**src/rtl/lc3_mem_access_seq.sv**
```systemverilog
// LC3 MemAccess-stage sequencer: turns one load/store request into data-memory strobes.
// Optional write protection of the upper address window is enabled by LC3_MEM_ACCESS_PROT_EN.
module lc3_mem_access_seq #(
    parameter int RD_LATENCY = 1,
    parameter int AW         = 16
`ifdef LC3_MEM_ACCESS_PROT_EN
    ,
    parameter logic [AW-1:0] PROT_BASE = 16'hFE00
`endif
) (
    input  logic          clock,
    input  logic          reset,
    input  logic          req_valid,
    output logic          req_ready,
    input  logic [1:0]    req_op,
    input  logic [AW-1:0] req_addr,
    input  logic [AW-1:0] req_wdata,
    output logic [AW-1:0] Data_addr,
    output logic [AW-1:0] Data_din,
    output logic          Data_rd,
    output logic          Data_en,
    input  logic [AW-1:0] Data_dout,
    output logic          resp_valid,
    output logic [AW-1:0] resp_data,
`ifdef LC3_MEM_ACCESS_PROT_EN
    output logic          resp_err,
`endif
    output logic          busy
);

    typedef enum logic [2:0] {
        ST_IDLE   = 3'd0,
        ST_ISSUE1 = 3'd1,
        ST_WAIT1  = 3'd2,
        ST_ISSUE2 = 3'd3,
        ST_WAIT2  = 3'd4,
        ST_RESP   = 3'd5
    } state_t;

    localparam logic [1:0] OP_LOAD      = 2'b00;
    localparam logic [1:0] OP_LOAD_IND  = 2'b01;
    localparam logic [1:0] OP_STORE     = 2'b10;
    localparam logic [1:0] OP_STORE_IND = 2'b11;
    localparam logic [2:0] LAT_LAST     = 3'(RD_LATENCY - 1);

    state_t        state_r;
    logic [1:0]    op_r;
    logic [AW-1:0] wdata_r;
    logic [2:0]    cnt_r;
    logic          wr_blk1_s;
    logic          wr_blk2_s;
`ifdef LC3_MEM_ACCESS_PROT_EN
    logic          err_r;
`endif

    // Write-protection decode for the direct store address and the fetched STI pointer.
    always_comb begin
`ifdef LC3_MEM_ACCESS_PROT_EN
        wr_blk1_s = (req_addr >= PROT_BASE);
        wr_blk2_s = (Data_dout >= PROT_BASE);
`else
        wr_blk1_s = 1'b0;
        wr_blk2_s = 1'b0;
`endif
    end

    // Sequencer FSM; memory strobes are registered so they appear in the cycle named by the state.
    always_ff @(posedge clock) begin
        if (reset) begin
            state_r    <= ST_IDLE;
            op_r       <= OP_LOAD;
            wdata_r    <= '0;
            cnt_r      <= 3'd0;
            req_ready  <= 1'b1;
            busy       <= 1'b0;
            Data_addr  <= '0;
            Data_din   <= '0;
            Data_rd    <= 1'b1;
            Data_en    <= 1'b0;
            resp_valid <= 1'b0;
            resp_data  <= '0;
`ifdef LC3_MEM_ACCESS_PROT_EN
            err_r      <= 1'b0;
            resp_err   <= 1'b0;
`endif
        end else begin
            Data_en    <= 1'b0;
            Data_rd    <= 1'b1;
            resp_valid <= 1'b0;
`ifdef LC3_MEM_ACCESS_PROT_EN
            resp_err   <= 1'b0;
`endif
            case (state_r)
                ST_IDLE: begin
                    if (req_valid && req_ready) begin
                        state_r   <= ST_ISSUE1;
                        op_r      <= req_op;
                        wdata_r   <= req_wdata;
                        req_ready <= 1'b0;
                        busy      <= 1'b1;
                        if (req_op == OP_STORE) begin
                            if (!wr_blk1_s) begin
                                Data_en   <= 1'b1;
                                Data_rd   <= 1'b0;
                                Data_addr <= req_addr;
                                Data_din  <= req_wdata;
                            end
`ifdef LC3_MEM_ACCESS_PROT_EN
                            err_r <= wr_blk1_s;
`endif
                        end else begin
                            Data_en   <= 1'b1;
                            Data_addr <= req_addr;
`ifdef LC3_MEM_ACCESS_PROT_EN
                            err_r <= 1'b0;
`endif
                        end
                    end
                end
                ST_ISSUE1: begin
                    if (op_r == OP_STORE) begin
                        state_r    <= ST_RESP;
                        resp_valid <= 1'b1;
`ifdef LC3_MEM_ACCESS_PROT_EN
                        resp_err   <= err_r;
`endif
                    end else begin
                        state_r <= ST_WAIT1;
                        cnt_r   <= 3'd0;
                    end
                end
                ST_WAIT1: begin
                    if (cnt_r == LAT_LAST) begin
                        if (op_r == OP_LOAD) begin
                            state_r    <= ST_RESP;
                            resp_data  <= Data_dout;
                            resp_valid <= 1'b1;
                        end else if (op_r == OP_STORE_IND) begin
                            // The fetched pointer goes straight onto the address bus for the second access.
                            state_r <= ST_ISSUE2;
                            if (!wr_blk2_s) begin
                                Data_en   <= 1'b1;
                                Data_rd   <= 1'b0;
                                Data_addr <= Data_dout;
                                Data_din  <= wdata_r;
                            end
`ifdef LC3_MEM_ACCESS_PROT_EN
                            err_r <= wr_blk2_s;
`endif
                        end else begin
                            state_r   <= ST_ISSUE2;
                            Data_en   <= 1'b1;
                            Data_addr <= Data_dout;
                        end
                    end else begin
                        cnt_r <= cnt_r + 3'd1;
                    end
                end
                ST_ISSUE2: begin
                    if (op_r == OP_LOAD_IND) begin
                        state_r <= ST_WAIT2;
                        cnt_r   <= 3'd0;
                    end else begin
                        state_r    <= ST_RESP;
                        resp_valid <= 1'b1;
`ifdef LC3_MEM_ACCESS_PROT_EN
                        resp_err   <= err_r;
`endif
                    end
                end
                ST_WAIT2: begin
                    if (cnt_r == LAT_LAST) begin
                        state_r    <= ST_RESP;
                        resp_data  <= Data_dout;
                        resp_valid <= 1'b1;
                    end else begin
                        cnt_r <= cnt_r + 3'd1;
                    end
                end
                ST_RESP: begin
                    state_r   <= ST_IDLE;
                    req_ready <= 1'b1;
                    busy      <= 1'b0;
                end
                default: begin
                    state_r   <= ST_IDLE;
                    req_ready <= 1'b1;
                    busy      <= 1'b0;
                end
            endcase
        end
    end

endmodule

```
**config.mk**
```make
export PLATFORM = ihp-sg13g2
export DESIGN_NAME = lc3_mem_access_seq
export DESIGN_NICKNAME = d
export VERILOG_FILES = /design/src/rtl/lc3_mem_access_seq.sv
export SDC_FILE = /design/constraint.sdc
export NUM_CORES = 1
export LEC_CHECK = 0
export BUFFER_PORTS_ARGS = -buffer_cell sg13g2_buf_4
export CAP_MARGIN = 20
export CORE_MARGIN = 20
export CORE_UTILIZATION = 50
export DETAILED_ROUTE_END_ITERATION = 16
export HOLD_SLACK_MARGIN = 0.12
export PLACE_DENSITY_LB_ADDON = 0.15
export SLEW_MARGIN = 25
export SYNTH_ARGS = -nofsm -noshare
export SYNTH_HDL_FRONTEND = slang
export SYNTH_SLANG_ARGS = --single-unit
```
**constraint.sdc**
```tcl
create_clock -name clock -period 3.1 [get_ports clock]
set_clock_uncertainty 0.1 [all_clocks]
set_input_delay 0.465 -clock clock [delete_from_list [all_inputs] [get_ports clock]]
set_output_delay 0.465 -clock clock [all_outputs]
set_load 0.05 [all_outputs]
```
==> results of run 1 <==
routing by layer:
layer	GRT usage	part of all wire	vias up
Metal1	-	-	2003
Metal2	0.195	0.52	1630
Metal5	0	0	-
Metal3	0.133	0.46	65
Metal4	0	0.021	0
power by group through the flow:
| stage | logic [W] | clock network, W | registers (W) |
|---|---|---|---|
| after floorplan | 0.000224 | 0 | 0.00158 |
| after global placement | 0.000467 | 0 | 0.00150 |
| after detailed placement | 0.000477 | 0 | 0.00150 |
| after CTS | 0.000479 | 0.000661 | 0.00149 |
| after global routing | 0.000518 | 0.000701 | 0.00149 |
| final | 0.000478 | 0.000642 | 0.00149 |
registers in the layout, indices dropped and copies added, names as in the netlist:
signal / cells
resp_data: 16
Data_din: 16
wdata_r: 16
cnt_r: 3
req_ready: 1
Data_rd: 1
op_r: 2
Data_en: 1
resp_valid: 1
Data_addr: 16
state_r: 3
busy: 1
cell families (layout without fill, tap and decap cells):
logic type / Yosys count / count (layout) / synth area share
buffers and inverters: 70 / 203 / 0.0796
multiplexers: 16 / 16 / 0.0389
AO/OA/AOI/OAI: 122 / 122 / 0.164
AND/OR/NAND/NOR: 175 / 175 / 0.203
flip-flops: 77 / 77 / 0.506
XOR/XNOR: 4 / 4 / 0.00779
other: 1 / 77 / 0.000974
final timing paths:
| path | to | slack (ns) | cells after the start |
|---|---|---|---|
| max | Data_din[2]$_SDFFE_PP0P_ | 1.45 | 6 |
| min | wdata_r[3]$_SDFFE_PP0P_ | 0.19 | 2 |
| max reg2reg | Data_din[2]$_SDFFE_PP0P_ | 1.45 | 6 |
| min reg2reg | wdata_r[3]$_SDFFE_PP0P_ | 0.20 | 2 |
through the flow:
stage | cells | util | cell area, um2 | hold WS [ns] | power, W
2_1_floorplan | 541 | - | 8010 | 0.178 | 0.00181
3_3_place_gp | 654 | 0.662 | 9460 | 0.183 | 0.00197
3_5_place_dp | 654 | 0.662 | 9460 | 0.193 | 0.00198
4_1_cts | 674 | 0.691 | 9870 | 0.178 | 0.00263
5_1_grt | 674 | 0.691 | 9870 | 0.156 | 0.00271
6_report | 674 | 0.691 | 9870 | 0.193 | 0.00261
layout by cell type (no fill, tap or decap):
cell      synthesis  layout
a21o_1            2       2
a21oi_1          73      73
a21oi_2           1       1
a221oi_1         19      19
and2_1            2       2
and4_1            3       3
buf_1            25      55
buf_2            15       1
buf_4             6     106
buf_8             1      16
dfrbpq_1         77      77
inv_1            22      25
mux2_1           16      16
nand2_1          60      60
nand2_2           1       1
nand2b_1         19      19
nand3_1          17      17
nand4_1           2       2
nor2_1            7       7
nor2b_1          20      20
nor3_1           34      34
nor3_2            1       1
nor4_1            5       5
o21ai_1          27      27
or2_1             3       3
or4_1             1       1
tiehi             1      77
xnor2_1           3       3
xor2_1            1       1
area by class of cell:
type	instances	area, um2
clock inverter	3	16.3
fill	693	4410
multi-input combinational	317	3080
timing repair buffer	161	1930
inverter	22	120
sequential	77	3770
tie	77	559
clock buffer	17	392
==> impl_metrics.py, run 1 <==
metrics = {
    "timing": {
        "slew_viol_final": 0,
        "timing.fmax_ghz": 0.605,
        "max_slew.worst_pin.slew_ns": 0.428,
        "fin_crit_ns": 1.65,
        "fin_ws_ns": 1.45,
        "finalHoldViolCount": 0,
        "setup-tns-final_ns": 0,
        "finalSetupViolCount": 0,
        "rsz0062_at_grt": "false",
        "post-route-period-util": 0.533,
        "relSlewSlack": 0.829,
        "drv_fanout": 1,
    },
    "routing": {
        "dr.first_iter.drc_count": 145,
        "vias": 3698,
        "wirelength_um": 15200,
        "wl_metal2_um": 7900,
        "ant_nets": 0,
        "metal4_length_um": 320,
        "route.detailed.drc": 0,
        "wl_per_cell_um": 22.6,
        "wl_metal3_um": 7020,
        "via_per_inst": 5.49,
        "drt_first_pass_iters": 6,
    },
    "pwr": {
        "powerDensity_nw_per_um2": 264,
        "ir_drop_v": 0.00442,
        "p_seq_frac": 0.570,
        "comb_power_share": 0.183,
        "power.clock.fraction": 0.246,
        "swShare": 0.221,
        "power.switching_w": 0.000576,
        "cellInternalPower_w": 0.00203,
        "power_leakage_nw": 340,
    },
    "yosys": {
        "yosysWarnings": 1,
        "synth_seq_cells": 77,
        "yosysTopAreaCell": "dfrbpq_1",
        "synth_ff_type": "dfrbpq_1",
        "syn_area_um2": 7450,
        "yosysMostFrequentCell": "dfrbpq_1",
        "yosys-top-cells-area": "dfrbpq_1 51%, a21oi_1 8.9%, nand2_1 5.8%, nor3_1 4.1%, mux2_1 3.9%",
        "yosysSeqAreaShare": 0.506,
        "synth.avg_cell_area_um2": 16.0,
        "ys_types": 30,
        "ys_top_cells_by_count": "77 x dfrbpq_1, 73 x a21oi_1, 60 x nand2_1, 34 x nor3_1, 27 x o21ai_1",
        "yosysTopAreaCellShare": 0.506,
        "synth_cells": 465,
    },
    "final_layout": {
        "n_antenna_cell": 0,
        "layout.nets": 726,
        "drive_gt1_frac": 0.187,
        "syn_to_final_growth_pct": 32.4,
    },
    "clock_network": {
        "cts_root_buffer": "buf_4",
        "cts_resized": 0,
        "cts_tree": "built",
        "postCtsSetupBuffers": 0,
        "cts.path.max_buffers": 2,
        "clk_latency_ns": 0.33,
        "path_clk_slew_ns": 0.03,
        "cts_hold_buf": 0,
        "cts_buffers": 17,
        "cts.sinks": 77,
        "htree_levels": 4,
    },
    "outcome": {
        "violations": "max-fanout violations",
        "status": "finished with violations",
    },
    "worst_hold_path": {
        "hold_path_class": "in2reg",
        "min_from": "reset",
    },
    "die": {
        "die_w_um": 162,
        "core_area_um2": 14300,
        "die_h_um": 162,
        "n_tap_cell": 0,
        "num_rows": 31,
        "die_area_um2": 26300,
        "ios": 106,
        "start_util": 0.522,
    },
    "worst_setup_path": {
        "end_kind": "flip-flop",
        "crit_top_cell": "buf_1",
        "timing.critical_path.from": "state_r[1]$_SDFFE_PP0P_",
        "critPathBufInv": 3,
        "start_kind": "flip-flop",
        "rr_startpoint": "state_r[1]$_SDFFE_PP0P_",
        "cp_max_fo": 8,
        "cp_slowest_cell": "buf_1",
        "critical_path.max_stage_delay_ns": 0.29,
        "required_ns": 3.21,
        "worstSetupPathType": "reg2reg",
        "crit_family": "buffers and inverters",
        "cp.arrival_ns": 1.77,
        "crit_chain": "buf_1 -> buf_1 -> and4_1 -> o21ai_1 -> buf_1 -> mux2_1",
    },
    "global_routing": {
        "grt_max_degree": 17,
        "grt_pass1_wl_um": 23900,
        "overflow": 0,
        "grt_use_total": 0.0802,
        "antenna_found_initial": 0,
        "grt_pass1_vias": 3842,
    },
    "flow_run": {
        "maxCapViolations": 0,
    },
    "place": {
        "gp_congestion": 0.562,
        "io_buffers": 105,
        "hpwl_um": 12800,
        "pre_cts_slack_ns": 1.30,
    },
}
Power figures use the tool's default switching activity.
==> run 2, diff against run 1 <==
--- a/config.mk
+++ b/config.mk
@@ -8,7 +8,7 @@
 export BUFFER_PORTS_ARGS = -buffer_cell sg13g2_buf_4
 export CAP_MARGIN = 20
 export CORE_MARGIN = 20
-export CORE_UTILIZATION = 50
+export CORE_UTILIZATION = 49
 export DETAILED_ROUTE_END_ITERATION = 16
 export HOLD_SLACK_MARGIN = 0.12
 export PLACE_DENSITY_LB_ADDON = 0.15
==> constraint.sdc (replaced) <==
create_clock -name clock -period 1.4 [get_ports clock]
set_clock_uncertainty 0.1 [all_clocks]
set_input_delay 0.21 -clock clock [delete_from_list [all_inputs] [get_ports clock]]
set_output_delay 0.21 -clock clock [all_outputs]
set_load 0.05 [all_outputs]
==> run 2 against run 1 <==
Combinational power increased to 2.5 times the previous value. Non-clock buffer count is 68 higher. Global-route usage rose by 0.98 points. The run still ends with max-fanout violations unresolved. Die area increased by 1.5%. Sequential power up 120%. Final cell count grew 10%. Sequential share of layout area shrank 3.7 points. Via count is 11% higher. Critical path type unchanged. Count of clock-buffer cells in the layout is the same. Clock power is 120% higher. Hold slack worse by 0.053 ns. Critical endpoint is now Data_addr[7]$_SDFFE_PP0P_. Design area up 11%.
==> impl_metrics.py, run 2 (synthesis gave the netlist of run 1 again) <==
metrics = {
    "routing": {
        "via_per_inst": 5.53,
        "dr.first_iter.drc_count": 294,
        "wirelength_um": 17500,
        "drt_first_pass_iters": 4,
        "wl_per_cell_um": 23.6,
        "route.detailed.drc": 0,
        "vias": 4101,
        "ant_nets": 0,
    },
    "timing": {
        "drv_fanout": 1,
        "finalSetupViolCount": 0,
        "post-route-period-util": 0.942,
        "max_slew.worst_pin.slew_ns": 0.231,
        "fin_crit_ns": 1.32,
        "slew_viol_final": 0,
        "relSlewSlack": 0.908,
        "timing.fmax_ghz": 0.758,
        "finalHoldViolCount": 0,
        "rsz0062_at_grt": "true",
    },
    "final_layout": {
        "final_area_um2": 10900,
        "syn_to_final_growth_pct": 46.6,
        "n_antenna_cell": 0,
        "layout.nets": 794,
        "fin_util": 0.759,
        "final_common_cell": "buf_4",
        "final_cell_mix": "110 x buf_4, 77 x tiehi, 76 x dfrbpq_1, 73 x a21oi_1, 59 x nand2_1",
        "instances_no_fill": 742,
        "drive_gt1_frac": 0.204,
    },
    "worst_setup_path": {
        "crit_family": "simple AND/OR/NAND/NOR gates",
        "critical_path.max_stage_delay_ns": 0.24,
        "cp.arrival_ns": 1.42,
        "cp_slowest_cell": "dfrbpq_1",
        "cp.depth": 6,
        "cp_max_fo": 8,
        "critPathBufInv": 2,
        "ff2ff_path_depth": 6,
        "crit_top_cell": "buf_1",
        "crit_chain": "nor2_1 -> buf_1 -> and2_1 -> buf_1 -> a221oi_1 -> nor3_1",
        "start_kind": "flip-flop",
        "end_kind": "flip-flop",
        "worstSetupPathType": "reg2reg",
        "required_ns": 1.50,
    },
    "clock_network": {
        "cts_root_buffer": "buf_4",
        "cts_tree": "built",
        "clk_latency_ns": 0.33,
        "path_clk_slew_ns": 0.03,
        "htree_levels": 4,
        "cts_buffers": 17,
        "cts.sinks": 77,
        "cts.path.max_buffers": 2,
    },
    "pwr": {
        "power_leakage_nw": 305,
        "ir_drop_v": 0.0109,
        "swShare": 0.225,
        "power.clock.fraction": 0.242,
        "power.switching_w": 0.00134,
        "p_seq_frac": 0.555,
        "cellInternalPower_w": 0.00461,
        "powerDensity_nw_per_um2": 545,
        "comb_power_share": 0.202,
    },
    "global_routing": {
        "grt_pass1_vias": 4076,
        "overflow": 0,
        "grt_use_total": 0.0900,
        "grt_pass1_wl_um": 27000,
        "antenna_found_initial": 0,
        "grt_max_degree": 17,
    },
    "die": {
        "n_tap_cell": 0,
        "die_h_um": 163,
        "ios": 106,
        "die_area_um2": 26700,
        "die_w_um": 163,
        "num_rows": 31,
        "core_area_um2": 14400,
        "start_util": 0.518,
    },
    "outcome": {
        "status": "finished with violations",
        "violations": "max-fanout violations",
    },
    "flow_run": {
        "maxCapViolations": 0,
    },
    "worst_hold_path": {
        "min_delay_path_depth": 5,
        "hold_path_class": "in2reg",
    },
    "place": {
        "dpl_cell_area_um2": 9590,
        "dp_cells": 666,
        "io_buffers": 105,
        "gp_congestion": 0.565,
        "hpwl_um": 13200,
    },
}
## run 2: cell types whose count changed in the layout (fill, tap and decap cells not counted), sizes merged
| cell | change |
|---|---|
| buf | +16 |
| dlygate4sd3 | +52 |
## run 2: cell type report
type,instances,area [um2]
timing repair buffer,229,2960
clock buffer,17,392
sequential,77,3770
tie,77,559
fill,625,3470
inverter,22,120
clock inverter,3,16.3
multi-input combinational,317,3110
## run 2: worst paths after layout
check / from / endpoint / slack [ns]
hold / removal: req_valid / state_r[0]$_SDFFE_PP0P_ / 0.14
hold reg to reg: wdata_r[12]$_SDFFE_PP0P_ / wdata_r[12]$_SDFFE_PP0P_ / 0.20
setup reg to reg: state_r[2]$_SDFFE_PP0P_ / Data_addr[7]$_SDFFE_PP0P_ / 0.08
setup / recovery: state_r[2]$_SDFFE_PP0P_ / Data_addr[7]$_SDFFE_PP0P_ / 0.08
## run 2: worst min-delay path, cell delays in order
cell and delay [ns]:
buf_4 0.06, nand2_2 0.08, a21oi_1 0.09, o21ai_1 0.04, a221oi_1 0.06
## run 2: metal layers
metal	track usage	wire length (um)	vias up
Metal1	-	-	2147
Metal2	0.242	9450	1812
Metal3	0.130	7260	142
Metal4	0.00120	776	0
Metal5	0	0	-
## run 2: power groups by stage
stage	sequential [W]	combinational, W	clock (W)
after global routing	0.00332	0.00130	0.00156
after CTS	0.00330	0.00117	0.00147
after global placement	0.00333	0.00105	0
after floorplan	0.00351	0.000496	0
final	0.00330	0.00121	0.00144
after detailed placement	0.00333	0.00108	0
## run 2: through the flow
step / hold slack, ns / power, W / setup slack [ns] / TNS [ns]
6_report: 0.140 / 0.00595 / 0.0810 / 0
5_1_grt: 0.144 / 0.00617 / -0.00828 / -0.0264
4_1_cts: 0.158 / 0.00595 / 0.0308 / 0
3_5_place_dp: 0.192 / 0.00441 / -0.0306 / -0.202
3_3_place_gp: 0.184 / 0.00438 / 0.0613 / 0
2_1_floorplan: 0.178 / 0.00400 / 0.0987 / 0
## run 2: repair_timing
action                                  CTS  global route
endpoints found under the setup margin    0            50
endpoints found under the hold margin    69             0
setup buffers                             0             4
hold buffers                             52             0
resized for setup                         0            13
==> run 3, diff against run 2 <==
--- a/config.mk
+++ b/config.mk
@@ -12,6 +12,7 @@
 export DETAILED_ROUTE_END_ITERATION = 16
 export HOLD_SLACK_MARGIN = 0.12
 export PLACE_DENSITY_LB_ADDON = 0.15
+export REMOVE_ABC_BUFFERS = 1
 export SLEW_MARGIN = 25
 export SYNTH_ARGS = -nofsm -noshare
 export SYNTH_HDL_FRONTEND = slang
==> run 3 against run 2 <==
Hold slack gained 0.045 ns. The run still ends with max-fanout violations unresolved. Count of clock-buffer cells in the layout did not move. Critical endpoint is now Data_din[2]$_SDFFE_PP0P_. Fmax shrank 2.4%. Wire length increased by 5.5%.
==> impl_metrics.py, run 3 (synthesis gave the netlist of run 1 again) <==
metrics = {
    "die": {
        "die_area_um2": 26700,
        "num_rows": 31,
        "core_area_um2": 14400,
        "ios": 106,
        "die_w_um": 163,
        "die_h_um": 163,
        "start_util": 0.518,
        "n_tap_cell": 0,
    },
    "place": {
        "io_buffers": 105,
        "hpwl_um": 13200,
        "gp_congestion": 0.587,
        "dp_cells": 670,
    },
    "final_layout": {
        "layout.nets": 808,
        "final_cell_mix": "112 x buf_4, 77 x tiehi, 73 x a21oi_1, 71 x dfrbpq_1, 61 x buf_1",
        "drive_gt1_frac": 0.210,
        "final_common_cell": "buf_4",
        "fin_util": 0.771,
        "syn_to_final_growth_pct": 49.0,
        "n_antenna_cell": 0,
        "instances_no_fill": 756,
    },
    "worst_setup_path": {
        "required_ns": 1.51,
        "start_kind": "flip-flop",
        "worstSetupPathType": "reg2reg",
        "cp.arrival_ns": 1.46,
        "critPathBufInv": 2,
        "reg2reg_to": "Data_din[2]$_SDFFE_PP0P_",
        "critical_path.max_stage_delay_ns": 0.21,
        "crit_chain": "nor3_2 -> buf_1 -> and4_1 -> o21ai_1 -> buf_4 -> mux2_1",
        "rr_startpoint": "cnt_r[0]$_SDFFE_PP0P_",
        "cp_max_fo": 5,
        "cp_slowest_cell": "dfrbpq_1",
        "crit_family": "simple AND/OR/NAND/NOR gates",
        "ff2ff_path_depth": 6,
        "end_kind": "flip-flop",
        "r2r_slack_ns": 0.05,
    },
    "timing": {
        "finalHoldViolCount": 0,
        "relSlewSlack": 0.877,
        "slew_viol_final": 0,
        "timing.fmax_ghz": 0.740,
        "max_slew.worst_pin.slew_ns": 0.309,
        "fin_crit_ns": 1.35,
        "drv_fanout": 1,
        "finalSetupViolCount": 0,
        "rsz0062_at_grt": "true",
        "post-route-period-util": 0.965,
    },
    "routing": {
        "route.detailed.drc": 0,
        "vias": 4330,
        "via_per_inst": 5.73,
        "drt_first_pass_iters": 4,
        "dr.first_iter.drc_count": 273,
        "wl_per_cell_um": 24.4,
        "wirelength_um": 18400,
        "ant_nets": 0,
    },
    "worst_hold_path": {
        "hold_path_class": "in2reg",
        "min_from": "req_valid",
        "hold_path_end": "state_r[0]$_SDFFE_PP0P_",
        "min_delay_path_depth": 6,
    },
    "pwr": {
        "powerDensity_nw_per_um2": 543,
        "power_leakage_nw": 294,
        "ir_drop_v": 0.0121,
    },
    "clock_network": {
        "cts_root_buffer": "buf_4",
        "cts_tree": "built",
        "cts_buffers": 17,
        "clk_latency_ns": 0.33,
        "cts.sinks": 77,
        "cts.path.max_buffers": 2,
        "htree_levels": 4,
        "path_clk_slew_ns": 0.04,
    },
    "outcome": {
        "status": "finished with violations",
        "violations": "max-fanout violations",
    },
    "global_routing": {
        "antenna_found_initial": 0,
        "overflow": 0,
        "grt_pass1_vias": 4305,
        "grt_use_total": 0.0948,
        "grt_max_degree": 17,
        "grt_pass1_wl_um": 28500,
    },
    "flow_run": {
        "maxCapViolations": 0,
    },
}
## run 3: stage by stage
step	setup TNS [ns]	instance area, um2	power (W)	hold WS, ns	worst slack (ns)
2_1_floorplan	-58.26	7530	0.00393	0.163	-1.23
3_3_place_gp	0	9670	0.00440	0.183	0.0724
3_5_place_dp	0	9670	0.00443	0.188	0.0341
4_1_cts	0	10900	0.00599	0.198	0.00727
5_1_grt	-0.0292	11100	0.00626	0.201	-0.0181
6_report	0	11100	0.00603	0.185	0.0484
## run 3: tightest hold or removal path, delay by kind of cell
family | cells | cell delay (ns)
compound gates | 3 | 0.20
simple gates | 1 | 0.04
buf+inv | 2 | 0.14
## run 3: cell type report
| type | instances | area, um2 |
|---|---|---|
| fillers | 633 | 3300 |
| flip-flops and latches | 77 | 3780 |
| multi-input cells | 317 | 3110 |
| clock buffers | 17 | 392 |
| repair buffers | 243 | 3130 |
| tie cells | 77 | 559 |
| clock inverters | 3 | 16.3 |
| inverters | 22 | 120 |
## run 3: worst max-delay path by stage
stage,cells past startpoint,slack [ns],from,endpoint
after global routing,6,-0.02,state_r[1]$_SDFFE_PP0P_,Data_addr[12]$_SDFFE_PP0P_
after detailed placement,8,0.03,req_valid,Data_addr[12]$_SDFFE_PP0P_
after global placement,7,0.07,req_valid,Data_addr[10]$_SDFFE_PP0P_
after CTS,9,0.007,req_valid,Data_addr[12]$_SDFFE_PP0P_
after floorplan,3,-1.23,state_r[1]$_SDFFE_PP0P_,Data_addr[0]$_SDFFE_PP0P_
final,6,0.05,cnt_r[0]$_SDFFE_PP0P_,Data_din[2]$_SDFFE_PP0P_
## run 3: repair_timing
| item | in CTS | in global routing |
|---|---|---|
| hold buffers | 52 | 2 |
| hold endpoints to repair | 72 | 2 |
| setup buffers | 0 | 13 |
| endpoints found under the setup margin | 0 | 34 |
| resized for setup | 0 | 18 |
## run 3: routing by layer
metal   wire length, um  global-route usage  part of all wire
Metal5               12                   0           0.00065
Metal3             7640               0.137              0.41
Metal2             9670               0.248              0.52
Metal4             1130             0.00738             0.061
## run 3: where the power goes
group          total [W]  switching, W  internal [W]
clock network    0.00146      0.000593      0.000867
registers        0.00331     0.0000829       0.00322
logic            0.00126      0.000711      0.000554
total            0.00603       0.00139       0.00464
